### src/rtl/bram_arbiter_pkg.sv
// Shared types and helpers for the round-robin BRAM arbiter.
package bram_arbiter_pkg;

    localparam int unsigned BRAM_ADDR_W = 11;
    localparam int unsigned BRAM_DATA_W = 32;
    localparam int unsigned BRAM_MASK_W = BRAM_DATA_W / 8;

    typedef enum logic {
        ISSUE,
        MERGE
    } state_t;

    typedef struct packed {
        logic [BRAM_ADDR_W-1:0] addr;
        logic                   write;
        logic [BRAM_DATA_W-1:0] wdata;
        logic [BRAM_MASK_W-1:0] mask;
    } req_t;

    // Byte k comes from new_word where mask[k] is set, otherwise from old_word.
    function automatic logic [BRAM_DATA_W-1:0] merge_bytes(
        input logic [BRAM_DATA_W-1:0] old_word,
        input logic [BRAM_DATA_W-1:0] new_word,
        input logic [BRAM_MASK_W-1:0] mask
    );
        logic [BRAM_DATA_W-1:0] res;
        res = old_word;
        for (int k = 0; k < int'(BRAM_MASK_W); k++) begin
            if (mask[k]) res[k*8 +: 8] = new_word[k*8 +: 8];
        end
        return res;
    endfunction

endpackage

### src/rtl/bram_arbiter_rr_arbiter.sv
// Round-robin arbiter: one-hot grant to the first requester after the pointer.
module rr_arbiter #(
    parameter int unsigned NPORTS = 2,
    parameter int unsigned IDX_W  = 1
) (
    input  logic              clock,
    input  logic              reset,
    input  logic [NPORTS-1:0] req,
    input  logic              accept,
    output logic [NPORTS-1:0] grant,
    output logic [IDX_W-1:0]  grant_idx
);

    logic [IDX_W-1:0] ptr;
    logic [IDX_W-1:0] cand;
    logic             found;

    always_comb begin
        grant     = '0;
        grant_idx = '0;
        found     = 1'b0;
        cand      = '0;
        for (int i = 1; i <= int'(NPORTS); i++) begin
            cand = IDX_W'((int'(ptr) + i) % int'(NPORTS));
            if (!found && req[cand]) begin
                grant[cand] = 1'b1;
                grant_idx   = cand;
                found       = 1'b1;
            end
        end
    end

    // Pointer starts at the last port so port 0 wins first after reset.
    always_ff @(posedge clock) begin
        if (reset) begin
            ptr <= IDX_W'(NPORTS - 1);
        end else if (accept) begin
            ptr <= grant_idx;
        end
    end

endmodule

### src/rtl/bram_arbiter.sv
// Shares one 2048x32 BRAM port among NPORTS requesters; partial writes use read-modify-write.
// Optional BRAM_ARBITER_STATS_EN adds grant_count / stall_count outputs.
module bram_arbiter
    import bram_arbiter_pkg::*;
#(
    parameter int unsigned NPORTS = 2,
    parameter int unsigned ADDR_W = BRAM_ADDR_W,
    parameter int unsigned DATA_W = BRAM_DATA_W
) (
    input  logic                           clock,
    input  logic                           reset,
    input  logic [NPORTS-1:0]              req_valid,
    output logic [NPORTS-1:0]              req_ready,
    input  logic [NPORTS-1:0][ADDR_W-1:0]  req_addr,
    input  logic [NPORTS-1:0]              req_write,
    input  logic [NPORTS-1:0][DATA_W-1:0]  req_wdata,
    input  logic [NPORTS-1:0][DATA_W/8-1:0] req_mask,
    output logic [NPORTS-1:0]              rsp_valid,
    output logic [DATA_W-1:0]              rsp_data,
`ifdef BRAM_ARBITER_STATS_EN
    output logic [NPORTS-1:0][31:0]        grant_count,
    output logic [31:0]                    stall_count,
`endif
    output logic [ADDR_W-1:0]              bram_raddr,
    output logic [ADDR_W-1:0]              bram_waddr,
    output logic [DATA_W-1:0]              bram_wdata,
    output logic                           bram_wren,
    input  logic [DATA_W-1:0]              bram_out
);

    localparam int unsigned IDX_W = (NPORTS > 1) ? $clog2(NPORTS) : 1;

    state_t              state_q, state_n;
    req_t                pend_q, pend_n, greq;
    logic [NPORTS-1:0]   pgrant_q, pgrant_n;
    logic [NPORTS-1:0]   arb_req, grant, rsp_n;
    logic [IDX_W-1:0]    gidx;
    logic                accept, rsp_rd_q, rsp_rd_n;
    logic [ADDR_W-1:0]   raddr_q, raddr_n, waddr_q, waddr_n;
    logic [DATA_W-1:0]   wdata_q, wdata_n;
    logic                wren_n;

    assign arb_req   = (state_q == ISSUE && !reset) ? req_valid : '0;
    assign accept    = |grant;
    assign req_ready = grant;

    rr_arbiter #(.NPORTS(NPORTS), .IDX_W(IDX_W)) u_rr (
        .clock     (clock),
        .reset     (reset),
        .req       (arb_req),
        .accept    (accept),
        .grant     (grant),
        .grant_idx (gidx)
    );

    always_comb begin
        greq.addr  = req_addr[gidx];
        greq.write = req_write[gidx];
        greq.wdata = req_wdata[gidx];
        greq.mask  = req_mask[gidx];
    end

    // Next-state and BRAM drive; idle cycles keep the last addresses/data.
    always_comb begin
        state_n  = state_q;
        pend_n   = pend_q;
        pgrant_n = pgrant_q;
        raddr_n  = raddr_q;
        waddr_n  = waddr_q;
        wdata_n  = wdata_q;
        wren_n   = 1'b0;
        rsp_n    = '0;
        rsp_rd_n = 1'b0;
        case (state_q)
            ISSUE: begin
                if (accept) begin
                    if (!greq.write) begin
                        raddr_n  = greq.addr;
                        rsp_n    = grant;
                        rsp_rd_n = 1'b1;
                    end else if (greq.mask == '1) begin
                        waddr_n = greq.addr;
                        wdata_n = greq.wdata;
                        wren_n  = 1'b1;
                        rsp_n   = grant;
                    end else if (greq.mask == '0) begin
                        rsp_n = grant;
                    end else begin
                        raddr_n  = greq.addr;
                        pend_n   = greq;
                        pgrant_n = grant;
                        state_n  = MERGE;
                    end
                end
            end
            MERGE: begin
                waddr_n = pend_q.addr;
                wdata_n = merge_bytes(bram_out, pend_q.wdata, pend_q.mask);
                wren_n  = !reset;
                rsp_n   = pgrant_q;
                state_n = ISSUE;
            end
            default: state_n = ISSUE;
        endcase
    end

    always_ff @(posedge clock) begin
        if (reset) begin
            state_q   <= ISSUE;
            pend_q    <= '0;
            pgrant_q  <= '0;
            raddr_q   <= '0;
            waddr_q   <= '0;
            wdata_q   <= '0;
            rsp_valid <= '0;
            rsp_rd_q  <= 1'b0;
        end else begin
            state_q   <= state_n;
            pend_q    <= pend_n;
            pgrant_q  <= pgrant_n;
            raddr_q   <= raddr_n;
            waddr_q   <= waddr_n;
            wdata_q   <= wdata_n;
            rsp_valid <= rsp_n;
            rsp_rd_q  <= rsp_rd_n;
        end
    end

    assign bram_raddr = raddr_n;
    assign bram_waddr = waddr_n;
    assign bram_wdata = wdata_n;
    assign bram_wren  = wren_n;
    assign rsp_data   = rsp_rd_q ? bram_out : '0;

`ifdef BRAM_ARBITER_STATS_EN
    always_ff @(posedge clock) begin
        if (reset) begin
            grant_count <= '0;
            stall_count <= '0;
        end else begin
            for (int i = 0; i < int'(NPORTS); i++) begin
                if (grant[i]) grant_count[i] <= grant_count[i] + 32'd1;
            end
            if (|(req_valid & ~req_ready)) stall_count <= stall_count + 32'd1;
        end
    end
`endif

endmodule

### config.mk
export PLATFORM = ihp-sg13g2
export DESIGN_NAME = bram_arbiter
export DESIGN_NICKNAME = d
export VERILOG_FILES = /design/src/rtl/bram_arbiter_pkg.sv /design/src/rtl/bram_arbiter_rr_arbiter.sv /design/src/rtl/bram_arbiter.sv
export SDC_FILE = /design/constraint.sdc
export NUM_CORES = 1
export LEC_CHECK = 0
export ABC_AREA = 1
export BUFFER_PORTS_ARGS = -buffer_cell sg13g2_buf_2
export CAP_MARGIN = 10
export CORE_ASPECT_RATIO = 1.4
export CORE_MARGIN = 25
export CORE_UTILIZATION = 50
export CTS_BUF_LIST = sg13g2_buf_4
export DETAILED_ROUTE_END_ITERATION = 8
export MAX_ROUTING_LAYER = Metal4
export PLACE_DENSITY_LB_ADDON = 0.2
export SLEW_MARGIN = 40
export SYNTH_ARGS = -nofsm -noshare
export SYNTH_HDL_FRONTEND = slang
export SYNTH_HIERARCHICAL = 1
export SYNTH_SLANG_ARGS = --single-unit
export TNS_END_PERCENT = 50
### constraint.sdc
create_clock -name clock -period 2.01 [get_ports clock]
set_clock_uncertainty 0.05 [all_clocks]
set_input_delay 0.1005 -clock clock [delete_from_list [all_inputs] [get_ports clock]]
set_output_delay 0.1005 -clock clock [all_outputs]
set_load 0.02 [all_outputs]
Word-level counts from Yosys, hierarchy flattened
Index checks and enable logic that the tools add are counted.
{ "totals": {"ff_bits": 108, "in_bits": 132, "word_cells": 89} }
{ "op_classes": {"n_addsub": 2, "order_cmp": 5, "n_eq_ne": 1, "muxes": 55, "bitwise_logic": 5, "n_reduce_logical": 10} }
{ "ops": {"columns": ["operator", "count"], "rows": [
  ["32-bit two-way mux", 6],
  ["11-bit two-way mux", 10],
  ["32-bit one-hot mux with 2 select lines", 1],
  ["8-bit two-way mux", 4],
  ["11-bit one-hot mux with 2 select lines", 1],
  ["1-bit two-way mux", 19],
  ["2-bit two-way mux", 7],
  ["4-bit two-way mux", 2],
  ["1-bit by 2-bit < comparator with 1-bit output (second input constant)", 3],
  ["5-bit AND reduction", 1],
  ["4-bit == test (second input constant)", 1],
  ["1-bit logical AND", 4],
  ["4-bit logical NOT", 1],
  ["1-bit inverter", 4],
  ["1-bit one-hot mux with 2 select lines", 2],
  ["2-bit one-hot mux with 2 select lines", 1],
  ["3-bit OR reduction", 1],
  ["1-bit adder (second input constant)", 2],
  ["1-bit demux with 1-bit select", 2],
  ["1-bit greater-or-equal comparator (second input constant)", 2],
  ["1-bit logical NOT", 2],
  ["2-bit OR", 1],
  ["2-bit OR reduction", 1]
]} }

Depth between registers and ports, before layout
Gate-level depths: netlist of run 1.
{ "depth": {"depth_word": 17, "depth_mapped": 20, "depth_no_buf": 15} }

By module
Netlist of run 1, hierarchy kept.
{ "modules_own_cells": {"columns": ["module", "instances", "cells_per_inst", "area_each_um2", "seq_area_each_um2"], "rows": [
  ["bram_arbiter", 1, 1052, 13128.9, 5241.8],
  ["rr_arbiter", 1, 11, 139.7, 49.0]
]} }

Least setup slack after synthesis of run 1
Ideal clock, no wire load.
{ "synth_timing": {"path_kind": "register to output", "from": "reg state_q", "to": "out bram_waddr[5]", "arrival_ns": 1.885, "required_ns": 1.859, "setup_slack_ns": -0.026, "path_stages_with_launch": 18, "n_path_buf": 6, "path_cell_list": "dfrbpq_1 buf_1 inv_1 buf_1 and3_1 and2_1 buf_1 nor2_1 inv_1 and2_1 buf_8 nand2_2 buf_8 buf_8 or2_1 nand2_2 nand2_2 inv_1"} }
{ "synth_via": {"elab_chain_len": 16} }
{ "synth_lines": {"columns": ["item", "line_no", "source"], "rows": [
  ["start: declaration", "bram_arbiter.sv:33", "state_t state_q, state_n;"],
  ["start signal: assignment", "bram_arbiter.sv:118", "state_q <= state_n;"],
  ["1-bit inverter (no source line) (*)", null, null],
  ["1-bit logical AND (*)", "bram_arbiter.sv:43", "assign arb_req = (state_q == ISSUE && !reset) ? req_valid : '0;"],
  ["2-bit two-way mux (*)", "bram_arbiter.sv:43", null],
  ["named net arb_req[1]", "bram_arbiter.sv:36", "logic [NPORTS-1:0] arb_req, grant, rsp_n;"],
  ["1-bit two-way mux (implied by the code) (2 in a row)", "bram_arbiter_rr_arbiter.sv:25", "if (!found && req[cand]) begin"],
  ["1-bit two-way mux", "bram_arbiter_rr_arbiter.sv:25", null],
  ["1-bit logical NOT", "bram_arbiter_rr_arbiter.sv:25", null],
  ["1-bit logical AND", "bram_arbiter_rr_arbiter.sv:25", null],
  ["1-bit two-way mux (*)", "bram_arbiter_rr_arbiter.sv:25", null],
  ["named net gidx", "bram_arbiter.sv:37", "logic [IDX_W-1:0] gidx;"],
  ["4-bit two-way mux (implied by the code) (2 in a row)", "bram_arbiter.sv:60", "greq.mask = req_mask[gidx];"],
  ["4-bit == test", "bram_arbiter.sv:81", "end else if (greq.mask == '1) begin"],
  ["11-bit two-way mux", "bram_arbiter.sv:81", null],
  ["11-bit two-way mux (*)", "bram_arbiter.sv:77", "if (!greq.write) begin"],
  ["11-bit two-way mux (*)", "bram_arbiter.sv:76", "if (accept) begin"],
  ["11-bit one-hot mux with 2 select lines (*)", "bram_arbiter.sv:74", "case (state_q)"],
  ["end: declaration", "bram_arbiter.sv:25", "output logic [ADDR_W-1:0] bram_waddr,"]
]} }
Mark *: on every way through the listed nets, which the timed path passes. The rest lies on a longest branch. The select of a mux whose other input is x is not followed.

Worst setup path in the final report of run 1
{ "layout_timing": {"from": "reg state_q", "to": "out bram_waddr[7]"} }
{ "layout_via": {"elab_chain_len": 16} }
{ "layout_lines": {"columns": ["item", "line_no"], "rows": [
  ["1-bit inverter (no source line) (*)", null],
  ["1-bit logical AND (*)", "bram_arbiter.sv:43"],
  ["2-bit two-way mux (*)", "bram_arbiter.sv:43"],
  ["named net arb_req[0]", "bram_arbiter.sv:36"],
  ["1-bit two-way mux (implied by the code) (2 in a row)", "bram_arbiter_rr_arbiter.sv:25"],
  ["1-bit two-way mux", "bram_arbiter_rr_arbiter.sv:25"],
  ["1-bit logical NOT", "bram_arbiter_rr_arbiter.sv:25"],
  ["1-bit logical AND", "bram_arbiter_rr_arbiter.sv:25"],
  ["1-bit two-way mux", "bram_arbiter_rr_arbiter.sv:25"],
  ["4-bit two-way mux (implied by the code) (2 in a row)", "bram_arbiter.sv:60"],
  ["4-bit == test", "bram_arbiter.sv:81"],
  ["11-bit two-way mux", "bram_arbiter.sv:81"],
  ["11-bit two-way mux", "bram_arbiter.sv:77"],
  ["11-bit two-way mux (*)", "bram_arbiter.sv:76"],
  ["11-bit one-hot mux with 2 select lines (*)", "bram_arbiter.sv:74"]
]} }
Marked as above.

==> results of run 1 <==
[tightest hold or removal path: stages]
cell    delay [ps]
buf_2           50
buf_1          140
nor2_1          60
[what timing repair did]
item,CTS,global route
endpoints found under the setup margin,71,75
setup buffers,51,34
pin swaps,19,33
resized for setup,143,126
gates cloned,0,0
endpoints found under the hold margin,0,0
[path summary, 6_finish.rpt]
check                                 from  slack, ps            end  cells after the start
worst min register to register  pend_q[17]        260     pend_q[17]                      2
worst min-delay path                 reset         30    wdata_q[30]                      3
worst max register to register     state_q       -100    wdata_q[21]                     20
worst max-delay path               state_q       -120  bram_waddr[7]                     15
[layer usage]
| layer | wire length [µm] | vias up | global-route usage [%] |
|---|---|---|---|
| Metal5 | 0 | - | - |
| Metal4 | 1520 | 0 | 0.118 |
| Metal3 | 14500 | 248 | 14.9 |
| Metal2 | 18700 | 3387 | 25.3 |
| Metal1 | - | 4194 | - |
[flip-flops by register name, summed over array words and instances, names as in the netlist, 2 cells and up]
name,count
pend_q,47
pgrant_q,2
raddr_q,11
rsp_valid,2
waddr_q,11
wdata_q,32
[placed cells by master, fill, tap and decap left out, drive strengths merged]
master and n:
a22oi 2, nor2 87, tiehi 108, or2 11
nand2b 43, nand2 318, o21ai 45, nand3 79
nand4 47, a21oi 14, buf 434, inv 130
nand3b 32, nor4 1, and3 2, dfrbpq 108
and2 2, nor2b 62
[where the power goes]
part | internal [µW] | switching (µW)
Sequential | 3110 | 42.8
Combinational | 662 | 721
Clock | 316 | 471
[final cells by class]
cell class | count | area [µm²] | area share (%)
flip-flops and latches | 108 | 5290 | 28.5
clock buffers | 17 | 247 | 1.33
clock inverters | 4 | 21.8 | 0.117
inverters | 126 | 767 | 4.14
repair buffers | 417 | 4780 | 25.8
multi-input cells | 745 | 6650 | 35.9
tie cells | 108 | 784 | 4.23
[per-stage QoR]
stage / hold slack [ps] / cells / setup TNS (ps) / setup slack, ps
floorplan: 152 / 1169 / 0 / 20.4
global route: 3.05 / 1525 / -12380 / -284
CTS: 9.24 / 1502 / -1210 / -50.5
finish: 29.5 / 1525 / -3260 / -119
global placement: 238 / 1430 / 0 / 25.4
detailed placement: 242 / 1432 / -720 / -58.4
[cells by family (layout without fill, tap and decap cells)]
| family | count (synthesis) | in the layout |
|---|---|---|
| compound gates | 61 | 61 |
| buf+inv | 208 | 564 |
| other cells | 2 | 108 |
| flops | 108 | 108 |
| simple gates | 684 | 684 |
==> metrics, run 1 <==
Final Hold Vio Count=0; PD cells=roughly 290 nW/µm²; Hold WC Path Type=in -> reg; status=finished, violations left; P&R area growth vs syn=39.8%; Slew @ Worst Pin=about 240 ps; Arr. time, crit path=1980 ps; fin area=18,500 µm²; vias per std cell=5.13; initial antenna violation count=0; share of layout cells above drive strength 1=a little under 30%; synthesized instance count=around 1,100; number of CTS-inserted buffers=17; mean area per synthesized cell=approximately 12 µm²; CP max-delay cell=dfrbpq_1; Initial DRC Count=between 400 and 500; area share of the largest cell type after synthesis=39.9%; I/O Buffers=roughly 220; Detailed Place HPWL=approximately 27,000 µm; Die Ht=~240 µm; crit end category=output port; CP Cell Sequence=inv_2, and3_1, nand2_2, and2_2, buf_8, o21ai_1, and2_2, nand2_2, buf_8, buf_8, or2_1, nand2_2, nand2_2, inv_2, buf_8; fmax=~0.47 GHz; TAP cells=0; Max VDD drop=~5900 µV; Netlist cell types=27; CTS clk-pin slew, worst paths=around 60 ps; XOR/XNOR share of the synthesized area=0%; CTS tree=done; gpl congestion=roughly 0.7; Clock Sinks=between 100 and 150; Avg WL per Cell=approximately 23 µm; Warnings, synthesis=4; grt ovf=0; Worst path max stage delay=between 150 and 200 ps; Total GRT Usage=between 10% and 20%; area share of and/or/nand/nor cells after synthesis=around 43%; I/O pin cnt=223; RSZ-0062 raised after global routing=yes; H-Tree Level Count=4; Final Max Tran Viols=0; Area contributors post-synth=dfrbpq_1 40%, nand2_1 17%, nand3_1 5.4%, inv_1 5.1%, nor2_1 4.4%; Filler cells=around 1,300; Final Core Density=a little under three quarters; Die Area=45,600 µm²; largest family of logic cells by synthesized area=simple AND/OR/NAND/NOR gates; WS Path Type=reg -> out; hold buffers post-CTS=0; FF+latch count, synth=108; CP startpoint kind=register; post-synthesis sequential area ratio=between 30% and 40%; DR vias=7,829; max-capacitance violation count=0; WL final=between 30,000 and 40,000 µm; diode count=0; Die W=188 µm; root buf cell=buf_4; DRC viols=0; vias in the first global route=7,823; compound-gate portion of the synthesized area=under 10%; Final min period=approximately 2100 ps; relative slew slack=90.3%; delay-heaviest family, CP=simple AND/OR/NAND/NOR gates; core area=~26,000 µm²; synthesized cell area=between 10,000 and 15,000 µm²; row count=50; Synth area leader=dfrbpq_1; Starting Density=between 50% and 60%; fin nets=roughly 1,700; CP Max Fanout=7; Setup Viol. Count Final=44; dpl cell area=about 16,000 µm²; failing checks=fanout limit, setup timing; worst-case clock buffer depth=2; drt pass-1 iters=5; Critical Path RT=1860 ps; largest net degree at the start of global routing=17; mux cell area share after synthesis=0%; Post-synth top cells=302 x nand2_1, 124 x inv_1, 108 x dfrbpq_1; pins over their fanout limit=1; most common cell in the netlist=nand2_1; Final Total Pwr=between 5000 and 6000 µW; total leakage power=approximately 0.57 µW; buffer and inverter count on the worst path=6; first-pass GRT wire length=between 50,000 and 60,000 µm; Post-DRT Antenna Nets=0; Clock Latency Late Sink=slightly above 300 ps; ys flop type=dfrbpq_1; crit share post-route=106%; post-route worst setup slack=-119 ps
Note: power is estimated with default switching activity, not from simulation.
==> run 2, diff against run 1 <==
- CORE_UTILIZATION: 50 -> 32
==> metrics, run 2 (synthesis gave the netlist of run 1 again) <==
status=finished, violations left (unchanged); failing checks=fanout limit, setup timing (unchanged); I/O pin cnt=223 (unchanged); Metal2 Wirelength=21,300 µm (was 18,700 µm); setup TNS=-1310 ps (was -3260 ps); Slew @ Worst Pin=285 ps (was 244 ps); R2R Path End=wdata_q[11] (was wdata_q[21]); CP Cell Sequence=inv_2, and3_1, nand2_2, and2_2, inv_4, nand2_2, nand2_2, nand2_2, nor2_2, buf_8, nand2_2, buf_8, buf_8, buf_8, or2_1, nand2_2, nand2_2, inv_2, buf_8 (was inv_2, and3_1, nand2_2, and2_2, buf_8, o21ai_1, and2_2, nand2_2, buf_8, buf_8, or2_1, nand2_2, nand2_2, inv_2, buf_8); crit share post-route=103% (was 106%); row count=63 (was 50); vias in the first global route=7,742 (was 7,823); Final Hold Vio Count=0 (unchanged); fin nets=1,672 (was 1,655); Total GRT Usage=10.5% (was 13.6%); grt ovf=0 (unchanged); fmax=0.481 GHz (was 0.470 GHz); Max VDD drop=3750 µV (was 5940 µV); Seq pwr share=59.8% (was 59.2%); Hold WC Path Type=in -> reg (unchanged); TAP cells=0 (unchanged); delay-heaviest family, CP=simple AND/OR/NAND/NOR gates (unchanged); I/O Buffers=222 (unchanged); diode count=0 (unchanged); CTS clk-pin slew, worst paths=60 ps (about the same); DRC viols=0 (unchanged); Final min period=2080 ps (was 2130 ps); core area=40,800 µm² (was 25,900 µm²); CP startpoint kind=register (unchanged); Worst path max stage delay=190 ps (about the same); PD cells=291 nW/µm² (was 287 nW/µm²); WS Path Type=reg -> out (unchanged); Die W=222 µm (was 188 µm); P&R area growth vs syn=36.4% (was 39.8%); Final Max Tran Viols=0 (unchanged); Post-DRT Antenna Nets=0 (unchanged); Detailed Place HPWL=30,300 µm (was 26,900 µm); relative slew slack=88.6% (was 90.3%); initial antenna violation count=0 (unchanged); commonest non-fill, non-tap cell in the layout=nand2_1 (unchanged); dpl cell area=16,500 µm² (was 16,100 µm²); max FFs per register=47 (unchanged); CTS tree=done (unchanged); Avg WL per Cell=24.0 µm (was 22.8 µm); Critical Path RT=1860 ps (about the same); depth of the worst register-to-register path=24 (was 20); number of CTS-inserted buffers=17 (unchanged); Sw Share=23.4% (was 23.2%); hold path cells=5 (was 3); r2r startpoint=state_q (unchanged); Reg with most FFs=pend_q (unchanged); root buf cell=buf_4 (unchanged); sw power=1230 µW (was 1240 µW); worst-case clock buffer depth=2 (unchanged); most frequent cells in the layout=272 x nand2_1, 222 x buf_2, 142 x buf_1, 108 x dfrbpq_1, 108 x tiehi (was 224 x nand2_1, 200 x buf_2, 134 x buf_1, 108 x dfrbpq_1, 108 x tiehi); max-capacitance violation count=0 (unchanged); crit end category=output port (unchanged); vias per std cell=4.95 (was 5.13); fin area=18,100 µm² (was 18,500 µm²); DR vias=7,631 (was 7,829); Die Ht=291 µm (was 243 µm); total leakage power=1.49 µW (was 0.574 µW); share of layout cells above drive strength 1=25.0% (was 29.8%); drt pass-1 iters=5 (unchanged); min-delay src=bram_out[15] (was reset); Detail Route Metal3 WL=14,800 µm (was 14,500 µm); Crit path top cell by count=nand2_2; biggest regs=pend_q: 47 flops, wdata_q: 32 flops (unchanged); Comb pwr share=24.7% (was 26.0%); largest net degree at the start of global routing=17 (unchanged); WL final=36,900 µm (was 34,700 µm); Setup Viol. Count Final=34 (was 44); Die Area=64,600 µm² (was 45,600 µm²); H-Tree Level Count=4 (unchanged); Metal4 wire len=810 µm (was 1520 µm); buffer and inverter count on the worst path=8 (was 6); Internal Power=4030 µW (was 4090 µW); Clock Latency Late Sink=310 ps (about the same); RSZ-0062 raised after global routing=yes (unchanged); CP Max Fanout=8 (was 7); post-route worst setup slack=-68.3 ps (was -119 ps); CP max-delay cell=dfrbpq_1 (unchanged); first-pass GRT wire length=55,100 µm (was 51,700 µm); Starting Density=32.5% (was 51.3%); Initial DRC Count=319 (was 417); Filler cells=2,687 (was 1,335); reg2reg setup slack=-70 ps (was -100 ps); Clk network pwr share=15.5% (was 14.8%); Clock Sinks=108 (unchanged); gpl congestion=0.711 (was 0.688); Worst Hold End=wdata_q[15] (was wdata_q[30]); Arr. time, crit path=1930 ps (was 1980 ps); pins over their fanout limit=1 (unchanged)
## run 2: power groups by stage
stage	registers [µW]	logic [µW]	clock network, µW
finish	3150	1300	815
global placement	3190	1110	0
CTS	3150	1250	845
global route	3150	1450	928
floorplan	3180	706	0
detailed placement	3200	1120	0
## run 2: worst max-delay path by stage
stage	start	endpoint	slack, ps	cells past startpoint
final	state_q	bram_waddr[8]	-70	19
after detailed placement	state_q	bram_wdata[28]	-20	16
after global placement	reset	wdata_q[13]	150	15
after floorplan	state_q	bram_waddr[5]	20	17
after global routing	state_q	bram_wdata[18]	-260	19
after CTS	state_q	bram_wdata[26]	-90	18
## run 2: repair_timing
action,4_1_cts,5_1_grt
endpoints found under the hold margin,0,8
gates cloned,0,0
setup buffers,33,16
pin swaps,16,12
endpoints found under the setup margin,55,93
hold buffers,0,8
gates resized for setup,89,49
## run 2: final cells by class
type | instances | area (µm²) | share of cell area [%]
sequential | 108 | 5290 | 29.2
tie | 108 | 784 | 4.33
clock inverter | 4 | 21.8 | 0.120
inverter | 126 | 735 | 4.06
clock buffer | 17 | 247 | 1.36
timing repair buffer | 434 | 4570 | 25.3
multi-input combinational | 745 | 6450 | 35.6
## run 2: per-stage QoR
stage	power, µW	util (%)	hold WS (ps)	std cells	worst slack [ps]
after floorplan	3890	-	152	1169	20.4
after global placement	4310	40.3	239	1463	153
after detailed placement	4320	40.3	243	1465	-16.0
after CTS	5250	43.1	0.280	1518	-86.7
after global routing	5530	44.4	3.16	1542	-256
final	5270	44.4	27.5	1542	-68.3
## run 2: routing by layer
| metal | GRT usage (%) | vias up | share of wire, % |
|---|---|---|---|
| Metal5 | - | - | 0 |
| Metal2 | 20.3 | 3277 | 58 |
| Metal1 | - | 4234 | - |
| Metal3 | 11.0 | 120 | 40 |
| Metal4 | 0 | 0 | 2.2 |
## run 2: worst reg2reg max path: stages (launching register included)
cell and delay, ps:
dfrbpq_1 190, inv_2 40, and3_1 140, nand2_2 60, and2_2 130, inv_4 60, nand2_2 60, nand2_2 50
nand2_2 60, nor2_2 70, buf_8 90, nand2_2 80, buf_8 110, buf_8 80, nand2_1 30, nand3_1 90
nand2_2 60, buf_1 70, buf_1 70, buf_1 70, buf_1 80, buf_1 70, buf_1 60, buf_1 70
nor2_1 30
==> run 3, diff against run 2 <==
- SYNTH_HIERARCHICAL: 1 -> default
- clock period: 2.01 -> 2.4 ns (I/O delays scaled with it)
==> metrics, run 3 <==
status=finished, violations left (unchanged); failing checks=fanout limit (was fanout limit, setup timing); first-pass GRT wire length=47,700 µm (was 55,100 µm); Post-DRT Antenna Nets=0 (unchanged); DRC viols=0 (unchanged); fin nets=1,437 (was 1,672); RSZ-0062 raised after global routing=no (was yes); post-route worst setup slack=220 ps (was -68.3 ps); Post-synth top cells=154 x nand2_1, 131 x nor2_1, 128 x inv_1 (was 302 x nand2_1, 124 x inv_1, 108 x dfrbpq_1); synthesized instance count=928 (was 1,063); grt ovf=0 (unchanged); CP max-delay cell=o21ai_1 (was dfrbpq_1); DR vias=6,515 (was 7,631); CTS clk-pin slew, worst paths=60 ps (about the same); Arr. time, crit path=2010 ps (was 1930 ps); vias in the first global route=6,802 (was 7,742); Slew @ Worst Pin=283 ps (was 285 ps); gpl congestion=0.667 (was 0.711); FF+latch count, synth=108 (unchanged); Detail Route Metal3 WL=14,200 µm (was 14,800 µm); biggest regs=pend_q: 47 flops, wdata_q: 32 flops (unchanged); largest net degree at the start of global routing=17 (unchanged); number of CTS-inserted buffers=17 (unchanged); Die W=215 µm (was 222 µm); crit share post-route=roughly nine tenths; mean area per synthesized cell=13.2 µm² (was 12.5 µm²); WL final=32,200 µm (was 36,900 µm); P&R area growth vs syn=25.7% (was 36.4%); diode count=0 (unchanged); most common cell in the netlist=nand2_1 (unchanged); max-capacitance violation count=0 (unchanged); R2R Path End=pend_q[46] (was wdata_q[11]); share of layout cells above drive strength 1=21.1% (was 25.0%); Critical Path RT=2230 ps (was 1860 ps); commonest non-fill, non-tap cell in the layout=buf_2 (was nand2_1); H-Tree Level Count=4 (unchanged); Reg with most FFs=pend_q (unchanged); depth of the worst register-to-register path=14 (was 24); core area=37,300 µm² (was 40,800 µm²); Max VDD drop=1880 µV (was 3750 µV); PD cells=272 nW/µm² (was 291 nW/µm²); Crit path top cell by count=buf_1 (was nand2_2); total leakage power=1.41 µW (was 1.49 µW); TAP cells=0 (unchanged); Hold WC Path Type=in -> reg (unchanged); initial antenna violation count=0 (unchanged); relative slew slack=88.7% (was 88.6%); Clock Sinks=108 (unchanged); synthesized cell area=12,200 µm² (was 13,300 µm²); Initial DRC Count=284 (was 319); Worst path max stage delay=210 ps (was 190 ps); fmax=between 0.4 and 0.5 GHz; drt pass-1 iters=4 (was 5); Die Ht=281 µm (was 291 µm); Synth area leader=dfrbpq_1 (unchanged); ys flop type=dfrbpq_1 (unchanged); max FFs per register=47 (unchanged); Final Hold Vio Count=0 (unchanged); Avg WL per Cell=24.6 µm (was 24.0 µm); CTS tree=done (unchanged); vias per std cell=4.98 (was 4.95); Worst Hold End=wdata_q[22] (was wdata_q[15]); most frequent cells in the layout=236 x buf_2, 154 x nand2_1, 132 x inv_1, 130 x nor2_1, 117 x nand3_1 (was 272 x nand2_1, 222 x buf_2, 142 x buf_1, 108 x dfrbpq_1, 108 x tiehi); CP Max Fanout=8 (unchanged); CP Cell Sequence=nor2_2, nand3_1, buf_1, buf_1, buf_1, buf_1, o21ai_1, nand3_1, nand3_1, nand2_1, buf_2 (was inv_2, and3_1, nand2_2, and2_2, inv_4, nand2_2, nand2_2, nand2_2, nor2_2, buf_8, nand2_2, buf_8, buf_8, buf_8, or2_1, nand2_2, nand2_2, inv_2, buf_8); Netlist cell types=24 (was 27); Final min period=2180 ps; row count=60 (was 63); area share of the largest cell type after synthesis=43.2% (was 39.9%); I/O pin cnt=223 (unchanged); r2r startpoint=state_q (unchanged); Setup Viol. Count Final=0 (was 34); Total GRT Usage=9.54% (was 10.5%); Clock Latency Late Sink=290 ps (was 310 ps); dpl ws=255 ps (was -16.0 ps); pins over their fanout limit=1 (unchanged); Starting Density=32.8% (was 32.5%); I/O Buffers=222 (unchanged); reg2reg setup slack=480 ps (was -70 ps); min-delay src=bram_out[22] (was bram_out[15]); CP startpoint=state_q (unchanged); hold path cells=5 (unchanged); Area contributors post-synth=dfrbpq_1 43%, nand2_1 9.1%, nand3_1 8.7%, nor2_1 7.8%, inv_1 5.7% (was dfrbpq_1 40%, nand2_1 17%, nand3_1 5.4%, inv_1 5.1%, nor2_1 4.4%); WS Path Type=reg -> out (unchanged); post-synthesis sequential area ratio=43.2% (was 39.9%); Detailed Place HPWL=27,000 µm (was 30,300 µm); Final Max Tran Viols=0 (unchanged); worst-case clock buffer depth=2 (unchanged); Warnings, synthesis=1 (was 4); root buf cell=buf_4 (unchanged); Metal2 Wirelength=17,500 µm (was 21,300 µm); crit end category=output port (unchanged); Final Core Density=41.2% (was 44.4%); CP startpoint kind=register (unchanged); Metal4 wire len=537 µm (was 810 µm); Die Area=60,600 µm² (was 64,600 µm²); setup TNS=0 ps (was -1310 ps)
[run 3: changes by cell type after synthesis, moves of 26 or more]
cell	previous run	this run
a21oi_1	13	58
mux2_1	0	32
nand2_1	302	154
nand3_1	79	117
nand3b_1	32	1
nand4_1	47	0
nor2_1	80	131
nor2b_1	62	11
nor3_1	0	26
[run 3: per-stage QoR]
stage	std cells	instance area (µm²)	hold WS [ps]	power, µW
5_1_grt	1307	15400	2.41	4400
2_1_floorplan	1035	13000	226	3210
3_3_place_gp	1280	15000	243	3540
6_report	1307	15400	27.0	4180
3_5_place_dp	1280	15000	247	3550
4_1_cts	1302	15300	1.64	4230
[run 3: worst max path at each step]
stage | end | slack, ps | cells past startpoint
CTS | bram_wdata[22] | 100 | 13
global route | bram_wdata[31] | 3 | 15
detailed placement | bram_wdata[9] | 250 | 16
global placement | bram_wdata[22] | 320 | 15
finish | bram_waddr[9] | 220 | 11
floorplan | pend_q[23] | 890 | 14
[run 3: logic make-up after synthesis]
family	count (synthesis)	share of synthesized area [%]
buf+inv	202	12.1
simple gates	479	32.0
mux	32	4.74
flops	108	43.2
other cells	1	0.0593
compound gates	106	7.92
[run 3: metal layers]
metal / vias up / global-route usage, % / share of wire (%)
Metal1: 3636 / - / -
Metal5: - / - / 0
Metal2: 2803 / 17.2 / 54
Metal3: 76 / 11.0 / 44
Metal4: 0 / 0.127 / 1.7
[run 3: worst max-delay path, delay by kind of cell (launching register included)]
family / cells / cell delay (ps)
buffers and inverters: 5 / 680
AOI/OAI and AO/OA: 1 / 210
and+or+nand+nor: 5 / 620
DFF: 1 / 190
[run 3: report_power, final]
| group | switching (µW) | total, µW | internal, µW |
|---|---|---|---|
| clock | 412 | 679 | 265 |
| sequential | 37.0 | 2640 | 2610 |
| combinational | 527 | 858 | 331 |
[run 3: area by class of cell]
cell class / instances / area, µm²
Fill cell: 2490 / 21900
Multi-Input combinational cell: 617 / 5480
Sequential cell: 108 / 5290
Timing Repair Buffer: 323 / 2840
Tie cell: 108 / 784
Inverter: 130 / 733
Clock buffer: 17 / 247
Clock inverter: 4 / 21.8
[run 3: timing repair]
action	CTS	global route
endpoints found under the setup margin	21	22
hold buffers	0	5
gates resized for setup	1	13
endpoints found under the hold margin	0	5
pin swaps	1	0
setup buffers	1	0
